===== src/rtl/mips_cpu_muldiv.sv =====
// mips_cpu_muldiv: multi-cycle multiply/divide unit holding the HI/LO registers.
// Implements MULT, MULTU, DIV, DIVU (iterative, WIDTH cycles) and MTHI/MTLO
// (single cycle) behind a start/busy/done handshake.
// Optional build macro: MULDIV_FAST_MULT_EN selects a combinational multiplier
// that writes HI/LO at the start edge; divide stays iterative.
module mips_cpu_muldiv #(
  parameter int WIDTH = 32
) (
  input  logic             clk,
  input  logic             reset_n,
  input  logic             start,
  input  logic [2:0]       op,
  input  logic [WIDTH-1:0] a,
  input  logic [WIDTH-1:0] b,
  output logic             busy,
  output logic             done,
  output logic [WIDTH-1:0] hi,
  output logic [WIDTH-1:0] lo
);

  localparam int CW = $clog2(WIDTH);

  typedef enum logic [1:0] {IDLE, MUL, DIV} state_t;

  state_t             state_q, state_d;
  logic [CW-1:0]      cnt_q, cnt_d;
  logic [2*WIDTH-1:0] acc_q, acc_d;
  logic [WIDTH-1:0]   opb_q, opb_d;
  logic [WIDTH-1:0]   aRaw_q, aRaw_d;
  logic [WIDTH-1:0]   hi_q, hi_d;
  logic [WIDTH-1:0]   lo_q, lo_d;
  logic               signRes_q, signRes_d;
  logic               signDvd_q, signDvd_d;
  logic               done_q, done_d;

  // Operand preparation: signed ops work on magnitudes, sign fixed at the end
  logic               opSigned;
  logic [WIDTH-1:0]   magA, magB;
  assign opSigned = (op == 3'd0) || (op == 3'd2);
  assign magA     = (opSigned && a[WIDTH-1]) ? -a : a;
  assign magB     = (opSigned && b[WIDTH-1]) ? -b : b;

  // Restoring divide step: acc holds {remainder, remaining dividend/quotient}
  logic [WIDTH:0]     divTrial;
  logic               divGe;
  logic [WIDTH-1:0]   divDiff;
  logic [2*WIDTH-1:0] divNext;
  logic [WIDTH-1:0]   divQuot, divRem;
  assign divTrial = {acc_q[2*WIDTH-1:WIDTH], acc_q[WIDTH-1]};
  assign divGe    = divTrial >= {1'b0, opb_q};
  assign divDiff  = divTrial[WIDTH-1:0] - opb_q;
  assign divNext  = {(divGe ? divDiff : divTrial[WIDTH-1:0]), acc_q[WIDTH-2:0], divGe};
  assign divQuot  = divNext[WIDTH-1:0];
  assign divRem   = divNext[2*WIDTH-1:WIDTH];

`ifdef MULDIV_FAST_MULT_EN
  // Single-cycle product of the magnitudes, then two's complement if needed
  logic [2*WIDTH-1:0] fastMag, fastProd;
  assign fastMag  = {{WIDTH{1'b0}}, magA} * {{WIDTH{1'b0}}, magB};
  assign fastProd = (opSigned && (a[WIDTH-1] ^ b[WIDTH-1])) ? -fastMag : fastMag;
`else
  // Shift-add step: acc holds {partial product, remaining multiplier bits}
  logic [WIDTH:0]     mulSum;
  logic [2*WIDTH-1:0] mulNext, mulProd;
  assign mulSum  = {1'b0, acc_q[2*WIDTH-1:WIDTH]} + (acc_q[0] ? {1'b0, opb_q} : '0);
  assign mulNext = {mulSum, acc_q[WIDTH-1:1]};
  assign mulProd = signRes_q ? -mulNext : mulNext;
`endif

  // Next-state logic: command decode in IDLE, one iteration per cycle otherwise
  always_comb begin
    state_d   = state_q;
    cnt_d     = cnt_q;
    acc_d     = acc_q;
    opb_d     = opb_q;
    aRaw_d    = aRaw_q;
    hi_d      = hi_q;
    lo_d      = lo_q;
    signRes_d = signRes_q;
    signDvd_d = signDvd_q;
    done_d    = 1'b0;
    case (state_q)
      IDLE: begin
        if (start) begin
          case (op)
            3'd0, 3'd1: begin
`ifdef MULDIV_FAST_MULT_EN
              hi_d   = fastProd[2*WIDTH-1:WIDTH];
              lo_d   = fastProd[WIDTH-1:0];
              done_d = 1'b1;
`else
              state_d   = MUL;
              acc_d     = {{WIDTH{1'b0}}, magB};
              opb_d     = magA;
              signRes_d = opSigned && (a[WIDTH-1] ^ b[WIDTH-1]);
              cnt_d     = '0;
`endif
            end
            3'd2, 3'd3: begin
              state_d   = DIV;
              acc_d     = {{WIDTH{1'b0}}, magA};
              opb_d     = magB;
              aRaw_d    = a;
              signRes_d = opSigned && (a[WIDTH-1] ^ b[WIDTH-1]);
              signDvd_d = opSigned && a[WIDTH-1];
              cnt_d     = '0;
            end
            3'd4: begin
              hi_d   = a;
              done_d = 1'b1;
            end
            3'd5: begin
              lo_d   = a;
              done_d = 1'b1;
            end
            default: begin
            end
          endcase
        end
      end
      MUL: begin
`ifdef MULDIV_FAST_MULT_EN
        state_d = IDLE;
`else
        acc_d = mulNext;
        cnt_d = cnt_q + 1'b1;
        if (cnt_q == CW'(WIDTH - 1)) begin
          hi_d    = mulProd[2*WIDTH-1:WIDTH];
          lo_d    = mulProd[WIDTH-1:0];
          done_d  = 1'b1;
          cnt_d   = '0;
          state_d = IDLE;
        end
`endif
      end
      DIV: begin
        acc_d = divNext;
        cnt_d = cnt_q + 1'b1;
        if (cnt_q == CW'(WIDTH - 1)) begin
          if (opb_q == '0) begin
            lo_d = '1;
            hi_d = aRaw_q;
          end else begin
            lo_d = signRes_q ? -divQuot : divQuot;
            hi_d = signDvd_q ? -divRem : divRem;
          end
          done_d  = 1'b1;
          cnt_d   = '0;
          state_d = IDLE;
        end
      end
      default: state_d = IDLE;
    endcase
  end

  // State and datapath registers, cleared asynchronously by reset_n
  always_ff @(posedge clk or negedge reset_n) begin
    if (!reset_n) begin
      state_q   <= IDLE;
      cnt_q     <= '0;
      acc_q     <= '0;
      opb_q     <= '0;
      aRaw_q    <= '0;
      hi_q      <= '0;
      lo_q      <= '0;
      signRes_q <= 1'b0;
      signDvd_q <= 1'b0;
      done_q    <= 1'b0;
    end else begin
      state_q   <= state_d;
      cnt_q     <= cnt_d;
      acc_q     <= acc_d;
      opb_q     <= opb_d;
      aRaw_q    <= aRaw_d;
      hi_q      <= hi_d;
      lo_q      <= lo_d;
      signRes_q <= signRes_d;
      signDvd_q <= signDvd_d;
      done_q    <= done_d;
    end
  end

  assign busy = (state_q != IDLE);
  assign done = done_q;
  assign hi   = hi_q;
  assign lo   = lo_q;

endmodule


===== config.mk =====
export PLATFORM = ihp-sg13g2
export DESIGN_NAME = mips_cpu_muldiv
export DESIGN_NICKNAME = d
export VERILOG_FILES = /design/src/rtl/mips_cpu_muldiv.sv
export SDC_FILE = /design/constraint.sdc
export NUM_CORES = 1
export LEC_CHECK = 0
export ABC_CLOCK_PERIOD_IN_PS = 3300
export BUFFER_PORTS_ARGS = -buffer_cell sg13g2_buf_2
export CAP_MARGIN = 5
export CORE_MARGIN = 20
export CORE_UTILIZATION = 57
export DETAILED_ROUTE_END_ITERATION = 16
export GPL_TIMING_DRIVEN = 0
export PLACE_DENSITY = 0.85
export SLEW_MARGIN = 20
export SYNTH_ARGS = -nofsm -noshare
export SYNTH_HDL_FRONTEND = slang
export SYNTH_SLANG_ARGS = --single-unit

===== constraint.sdc =====
create_clock -name clk -period 3.3 [get_ports clk]
set_clock_uncertainty 0.1 [all_clocks]
set_input_delay 0.165 -clock clk [delete_from_list [all_inputs] [get_ports clk]]
set_output_delay 0.165 -clock clk [all_outputs]
set_load 0.01 [all_outputs]

==> results of run 1 <==
[Yosys cell counts (10+ instances only)]
cell type,n
a21o_1,43
a21oi_1,285
a221oi_1,131
a22oi_1,82
and2_1,86
and3_1,27
and4_1,10
buf_1,286
buf_2,66
buf_4,44
buf_8,21
dfrbpq_1,202
inv_1,111
mux2_1,67
nand2_1,303
nand2b_1,57
nand3_1,79
nand3b_1,13
nand4_1,36
nor2_1,308
nor2b_1,40
nor3_1,63
nor4_1,35
nor4_2,11
o21ai_1,312
or2_1,40
or3_1,18
or4_1,11
xnor2_1,192
xor2_1,90
[final cells by class]
type | count | share of cell area [%]
Buffer | 402 | 8.74
Clock buffer | 34 | 3.14
Multi-Input combinational cell | 2361 | 53.7
Timing Repair Buffer | 538 | 11.2
Sequential cell | 202 | 21.7
Inverter | 117 | 1.45
[critical path, cell delays in order (launching register included)]
cell and delay (ns):
dfrbpq_1 0.19, buf_4 0.11, buf_4 0.14, inv_2 0.05, buf_2 0.12, a21oi_1 0.10, nor3_1 0.06, o21ai_1 0.21
nand4_1 0.18, a21oi_2 0.22, buf_1 0.14, a221oi_1 0.08, xnor2_1 0.17, a221oi_1 0.20, buf_2 0.15, nand4_1 0.14
buf_4 0.12, nor4_2 0.16, nand4_1 0.19, buf_4 0.15, mux2_1 0.14, nor4_2 0.16, a221oi_1 0.10, o21ai_1 0.11
[cell usage in the layout (no fill, tap or decap), drive strengths merged, types with 69 or more instances in the layout]
cell type  instances
buf              972
o21ai            312
nor2             310
nand2            304
a21oi            290
dfrbpq           202
xnor2            192
a221oi           131
inv              117
xor2              90
and2              86
a22oi             82
nand3             79
nor3              69
[flip-flops by register name (all words and copies together), names as in the netlist]
| signal | count |
|---|---|
| acc_q | 64 |
| aRaw_q | 32 |
| hi | 32 |
| lo | 32 |
| opb_q | 32 |
| cnt_q | 5 |
| state_q | 2 |
| done | 1 |
| signDvd_q | 1 |
| signRes_q | 1 |
[path summary, 6_finish.rpt]
check | from | to | slack, ns | cells past startpoint
max reg2reg | opb_q[29] | hi[25] | -0.40 | 23
max | opb_q[29] | hi[25] | -0.40 | 23
min reg2reg | hi[22] | hi[22] | 0.18 | 2
max in group asynchronous | reset_n | acc_q[14] | 1.96 | 5
min in group asynchronous | reset_n | aRaw_q[2] | 0.49 | 3
min | a[0] | aRaw_q[0] | 0.005 | 2
[kinds of logic after synthesis]
| logic type | Yosys count | share of synthesized area [%] |
|---|---|---|
| compound gates | 859 | 22.9 |
| xor+xnor | 282 | 10.6 |
| buf+inv | 537 | 11.9 |
| flops | 202 | 25.6 |
| mux | 68 | 3.20 |
| simple gates | 1152 | 25.9 |
[per-layer routing]
layer / GRT usage [%] / vias to the layer above
Metal1: - / 11900
Metal2: 42.7 / 12500
Metal3: 27.7 / 3514
Metal4: 7.63 / 386
Metal5: 1.43 / -
[repair_timing]
| item | 4_1_cts | 5_1_grt |
|---|---|---|
| resized for setup | 165 | 102 |
| pin swaps | 76 | 121 |
| setup buffers | 132 | 77 |
| cloned | 0 | 0 |
| hold endpoints to repair | 2 | 0 |
| hold buffers | 2 | 0 |
| setup endpoints to repair | 96 | 55 |
[power by group]
group	total, mW	internal, mW	switching, mW
Combinational	16.0	6.37	9.66
Clock	2.18	1.38	0.803
Sequential	5.23	4.87	0.353
==> impl_metrics.ini, run 1 <==
[hold_path]
hold_class = input port to flip-flop

[timing]
drv_fanout = 0
setup_viol = 33
slew_viol_final = 0
slew_headroom_pct = 83.1
worst_pin_slew_ns = 0.424
max_freq_mhz = 271
whs_ns = 0.00506
finalHoldViolCount = 0
fin_crit_ns = 3.70
worst_slack_ns = -0.395
tns_ns = -6.72
rsz0062_at_grt = yes
fin_crit_sh_pct = 112

[grt]
grt_pass1_wl_um = 197000
overflow = 0
grt_pass1_vias = 25300
track_usage_pct = 19.3
antenna_found_initial = 0
grt_start_max_net_pins = 9

[clocking]
numCtsBuffers = 31
clk_pin_slew_ns = 0.03
insertion_delay_ns = 0.33
clkSinkCount = 202
htreeDepth = 2
ctsRootBufferMaster = buf_8
clk_path_buf_depth = 3
cts_tree = done

[drt]
wl_per_cell_um = 38.5
top_layer = Metal5
drt-pass1-iter-count = 5
wl_metal3_um = 54200
drt_iter0_markers = 3818
drt-metal2-wl_um = 51500
drc_errors = 0
wl_metal4_um = 30300
routed_wl_um = 141000
vias = 28300
via_per_inst = 7.74
drtAntennaViolNets = 0

[worst_setup_path]
worst_setup_path_end_kind = flip-flop
crit_arrival_ns = 3.77
worst-setup-path-type = flip-flop to flip-flop
path_max_fanout = 8
required_ns = 3.37
startpoint_type = flip-flop

[power_and_ir_drop]
power_density_nw_per_um2 = 514
p_leak_nw = 1680
total_power_mw = 23.4
ir_drop_mv = 31.0

[logic_synthesis]
ys.warnings.count = 1
ys_seq_area_share_pct = 25.6
ys_ff_latch = 202
ys_types = 42
synth_fp_nets = 3170
synth.cell_area_um2 = 38700
synth_area_leaders = dfrbpq_1, o21ai_1, xnor2_1, a21oi_1, nor2_1
ys.flop_type = dfrbpq_1
synth.top_cell.area_share_pct = 25.6
yosysTopAreaCell = dfrbpq_1
syn_inst = 3100
syn_avg_cell_area_um2 = 12.5

[job]
drv_cap = 0

[place]
placedCellCount = 3455
post-place-ws_ns = -1.55
gp_congestion = 0.628
postPlaceCellArea_um2 = 41400
portBuffers = 102
dpl.hpwl_um = 109000

[finish]
nets = 3723
postLayoutCoreUtil_pct = 68.3
seq_area_um2 = 9910
final_cells = 3654
design_area_um2 = 45600
area_delta_synth_final_pct = 18.0
num-fill-cells = 3131
multi_input_area_um2 = 24500
antenna_cells = 0
drive_above_1_share_pct = 12.5

[floorplanning]
rows = 68
core_um2 = 66900
io_pins = 136
die_area_um2 = 90300
start_util_pct = 57.8
die_h_um = 300
die_x_um = 300
num_tap_cells = 0

[outcome]
outcome = finished with violations
violations = setup timing
Note: power is estimated with default switching activity, not from simulation.
==> run 2, diff against run 1 <==
ABC_CLOCK_PERIOD_IN_PS = 3180   (was 3300)
PLACE_DENSITY = 0.88   (was 0.85)
SKIP_CTS_REPAIR_TIMING = 1   (was default)
clock period = 3.18 ns   (was 3.3 ns; I/O delays follow)
==> impl_metrics.ini, run 2 (synthesis results as in run 1) <==
[power_and_ir_drop]
ir_drop_mv = 20.7
total_power_mw = 24.6
power_density_nw_per_um2 = 533
p_leak_nw = 1660

[timing]
slew_headroom_pct = 83.0
drv_fanout = 0
worst_pin_slew_ns = 0.426
slew_viol_final = 0
fin_crit_ns = 3.75
max_freq_mhz = 267
tns_ns = -13.31
finalHoldViolCount = 0
fin_crit_sh_pct = 118
rsz0062_at_grt = yes
worst_slack_ns = -0.567
whs_ns = 0.0138
setup_viol = 58

[grt]
track_usage_pct = 17.8
grt_pass1_vias = 23600
overflow = 0
grt_start_max_net_pins = 9
antenna_found_initial = 0
grt_pass1_wl_um = 182000

[clocking]
clk_pin_slew_ns = 0.03
ctsRootBufferMaster = buf_8
clkSinkCount = 202
htreeDepth = 2
clk_path_buf_depth = 3
numCtsBuffers = 31
cts_tree = done
insertion_delay_ns = 0.33

[drt]
drtAntennaViolNets = 0
routed_wl_um = 136000
via_per_inst = 7.67
drt_iter0_markers = 3838
drt-pass1-iter-count = 5
drc_errors = 0
vias = 27900
wl_per_cell_um = 37.2

[floorplanning]
die_h_um = 300
die_area_um2 = 90300
core_um2 = 66900
start_util_pct = 57.8
die_x_um = 300
rows = 68
io_pins = 136
num_tap_cells = 0

[hold_path]
whs_path_depth = 3
hold_class = input port to flip-flop

[worst_setup_path]
startpoint_type = flip-flop
required_ns = 3.25
r2r_slack_ns = -0.57
crit_arrival_ns = 3.82
ff2ff_path_depth = 28
worst_setup_path_end_kind = flip-flop
worst_path_max_delay_cell = a221oi_1
path_max_fanout = 8
path_common_cell = buf_16
worst-setup-path-type = flip-flop to flip-flop
max_stage_delay_ns = 0.26

[finish]
area_delta_synth_final_pct = 19.2
drive_above_1_share_pct = 13.0
postLayoutCoreUtil_pct = 68.9
largest_reg_flops = 64
mostFrequentLayoutCell = buf_1
top_register = acc_q
antenna_cells = 0
mostFrequentLayoutCells = buf_1, o21ai_1, nor2_1, nand2_1, a21oi_1
nets = 3714

[outcome]
violations = setup timing
outcome = finished with violations

[place]
gp_congestion = 0.624
dpl.hpwl_um = 104000
portBuffers = 102
post-place-ws_ns = -1.65

[job]
drv_cap = 0
==> run 2: cell types whose count changed in the layout (fill, tap and decap cells not counted), sizes merged <==
cell         before  now
buf             972  961
dlygate4sd3       2    4
==> run 2: layout make-up <==
| class | count | area [um2] |
|---|---|---|
| Buffer | 405 | 4170 |
| Clock buffer | 34 | 1430 |
| Inverter | 117 | 660 |
| Sequential cell | 202 | 9910 |
| Multi-Input combinational cell | 2361 | 24600 |
| Fill cell | 3117 | 20800 |
| Timing Repair Buffer | 526 | 5350 |
==> run 2: report_power, final <==
group	switching (mW)	internal, mW
clock	0.832	1.43
combinational	9.84	7.06
sequential	0.355	5.05
total	11.0	13.5
==> run 2: final timing paths <==
kind | start | end
setup / recovery | opb_q[2] | hi[30]
hold / removal | start | done
setup reg to reg | opb_q[2] | hi[30]
hold reg to reg | hi[14] | hi[14]
max in group asynchronous | reset_n | opb_q[21]
min in group asynchronous | reset_n | lo[9]
==> run 2: per-layer routing <==
metal   global-route usage (%)  up-vias  part of all wire (%)  wire length (um)
Metal5                    1.10        -                   2.9              3890
Metal3                    26.0     3320                    39             52700
Metal2                    41.5    12500                    38             52100
Metal1                       -    11800                     -                 -
Metal4                    4.82      330                    20             27000
==> run 2: through the flow <==
step,cell area (um2),std cells
after floorplan,38700,3100
after global placement,39600,3202
after detailed placement,41400,3453
after CTS,42800,3487
after global routing,46100,3645
final,46100,3645
==> run 2: critical path, delay by kind of cell, from the launching register on <==
kind	cells	cell delay, ns
simple gates	5	0.75
flops	1	0.19
xor+xnor	2	0.25
compound gates	9	1.13
buf+inv	12	1.16
==> run 3, diff against run 2 <==
PLACE_DENSITY = 0.77   (was 0.88)
==> impl_metrics.ini, run 3 (synthesis results as in run 1) <==
[outcome]
outcome = finished with violations
violations = setup timing

[worst_setup_path]
ff2ff_path_depth = 26
worst_setup_path_end_kind = flip-flop
crit_arrival_ns = 3.72
cp_top_family = buffers and inverters
rr_startpoint = acc_q[31]
worst_path_max_delay_cell = nand4_1
r2r_slack_ns = -0.45
path_max_fanout = 6
required_ns = 3.26
reg2reg_to = hi[30]
worst-setup-path-type = flip-flop to flip-flop
worst-path-buf-inv = 10
max_stage_delay_ns = 0.22
startpoint_type = flip-flop
path_common_cell = buf_4

[hold_path]
holdPathEnd = aRaw_q[1]
holdCritStartpoint = a[1]
whs_path_depth = 3
hold_class = input port to flip-flop

[drt]
drc_errors = 0
routed_wl_um = 138000
drtAntennaViolNets = 0
vias = 27400
via_per_inst = 7.56
drt-pass1-iter-count = 5
wl_per_cell_um = 38.2
drt_iter0_markers = 3322

[finish]
mostFrequentLayoutCells = buf_1, o21ai_1, nor2_1, nand2_1, a21oi_1
drive_above_1_share_pct = 13.2
nets = 3692
final_cells = 3623
antenna_cells = 0
mostFrequentLayoutCell = buf_1
largest_reg_flops = 64
area_delta_synth_final_pct = 18.3
num-fill-cells = 3341
postLayoutCoreUtil_pct = 68.4
top_register = acc_q

[timing]
slew_viol_final = 0
max_freq_mhz = 275
fin_crit_sh_pct = 114
finalHoldViolCount = 0
worst_pin_slew_ns = 0.421
worst_slack_ns = -0.455
slew_headroom_pct = 83.2
setup_viol = 57
drv_fanout = 0
rsz0062_at_grt = yes
fin_crit_ns = 3.63

[clocking]
insertion_delay_ns = 0.33
ctsRootBufferMaster = buf_8
clk_pin_slew_ns = 0.03
htreeDepth = 2
clkSinkCount = 202
numCtsBuffers = 31
clk_path_buf_depth = 3
cts_tree = done

[grt]
track_usage_pct = 18.8
grt_start_max_net_pins = 9
grt_pass1_wl_um = 190000
overflow = 0
grt_pass1_vias = 24000
antenna_found_initial = 0

[power_and_ir_drop]
ir_drop_mv = 10.9
power_density_nw_per_um2 = 530
total_power_mw = 24.2
p_leak_nw = 1640

[floorplanning]
num_tap_cells = 0
die_area_um2 = 90300
die_h_um = 300
rows = 68
core_um2 = 66900
start_util_pct = 57.8
die_x_um = 300
io_pins = 136

[place]
dpl.hpwl_um = 111000
gp_congestion = 0.607
placedCellCount = 3455
portBuffers = 102

[job]
drv_cap = 0
==> run 3: area by class of cell <==
class	instances	area (um2)	area share, %
buffer	408	4150	9.07
clock buffer	34	1430	3.13
inverter	117	660	1.44
multi-input combinational	2361	24600	53.7
sequential	202	9910	21.7
timing repair buffer	501	5030	11.0
==> run 3: layer usage <==
metal / vias up / routed length, um / GRT usage, %
Metal5: - / 2860 / 0.713
Metal4: 204 / 25800 / 6.09
Metal3: 2853 / 55500 / 27.8
Metal2: 12500 / 54200 / 42.7
Metal1: 11800 / - / -
==> run 3: metrics by stage <==
step                      setup TNS [ns]  setup slack [ns]  cell area, um2  hold slack (ns)
after CTS                        -110.85             -1.91           42900          -0.0524
after detailed placement         -107.40             -1.86           41400            0.175
final                             -12.18            -0.455           45700           0.0266
after global placement             -7.21            -0.400           39600            0.173
after global routing              -20.15            -0.558           45700           0.0107
after floorplan                        0             0.221           38700            0.156
==> run 3: worst max-delay path by stage <==
stage               startpoint  endpoint  depth (start not counted)
floorplan            acc_q[40]    hi[27]                         25
global placement     acc_q[40]    hi[30]                         25
finish               acc_q[31]    hi[30]                         26
global route         acc_q[40]    hi[30]                         26
detailed placement    acc_q[0]    hi[31]                         27
CTS                   acc_q[0]    hi[31]                         27
==> run 3: power by group <==
| group | switching [mW] | internal (mW) | total, mW |
|---|---|---|---|
| Combinational | 9.79 | 6.75 | 16.5 |
| Clock | 0.858 | 1.43 | 2.29 |
| Sequential | 0.342 | 5.05 | 5.40 |
| Total | 11.0 | 13.2 | 24.2 |
==> run 3: worst min-delay path: stages <==
cell	delay (ns)
buf_2	0.08
inv_1	0.09
o21ai_1	0.08
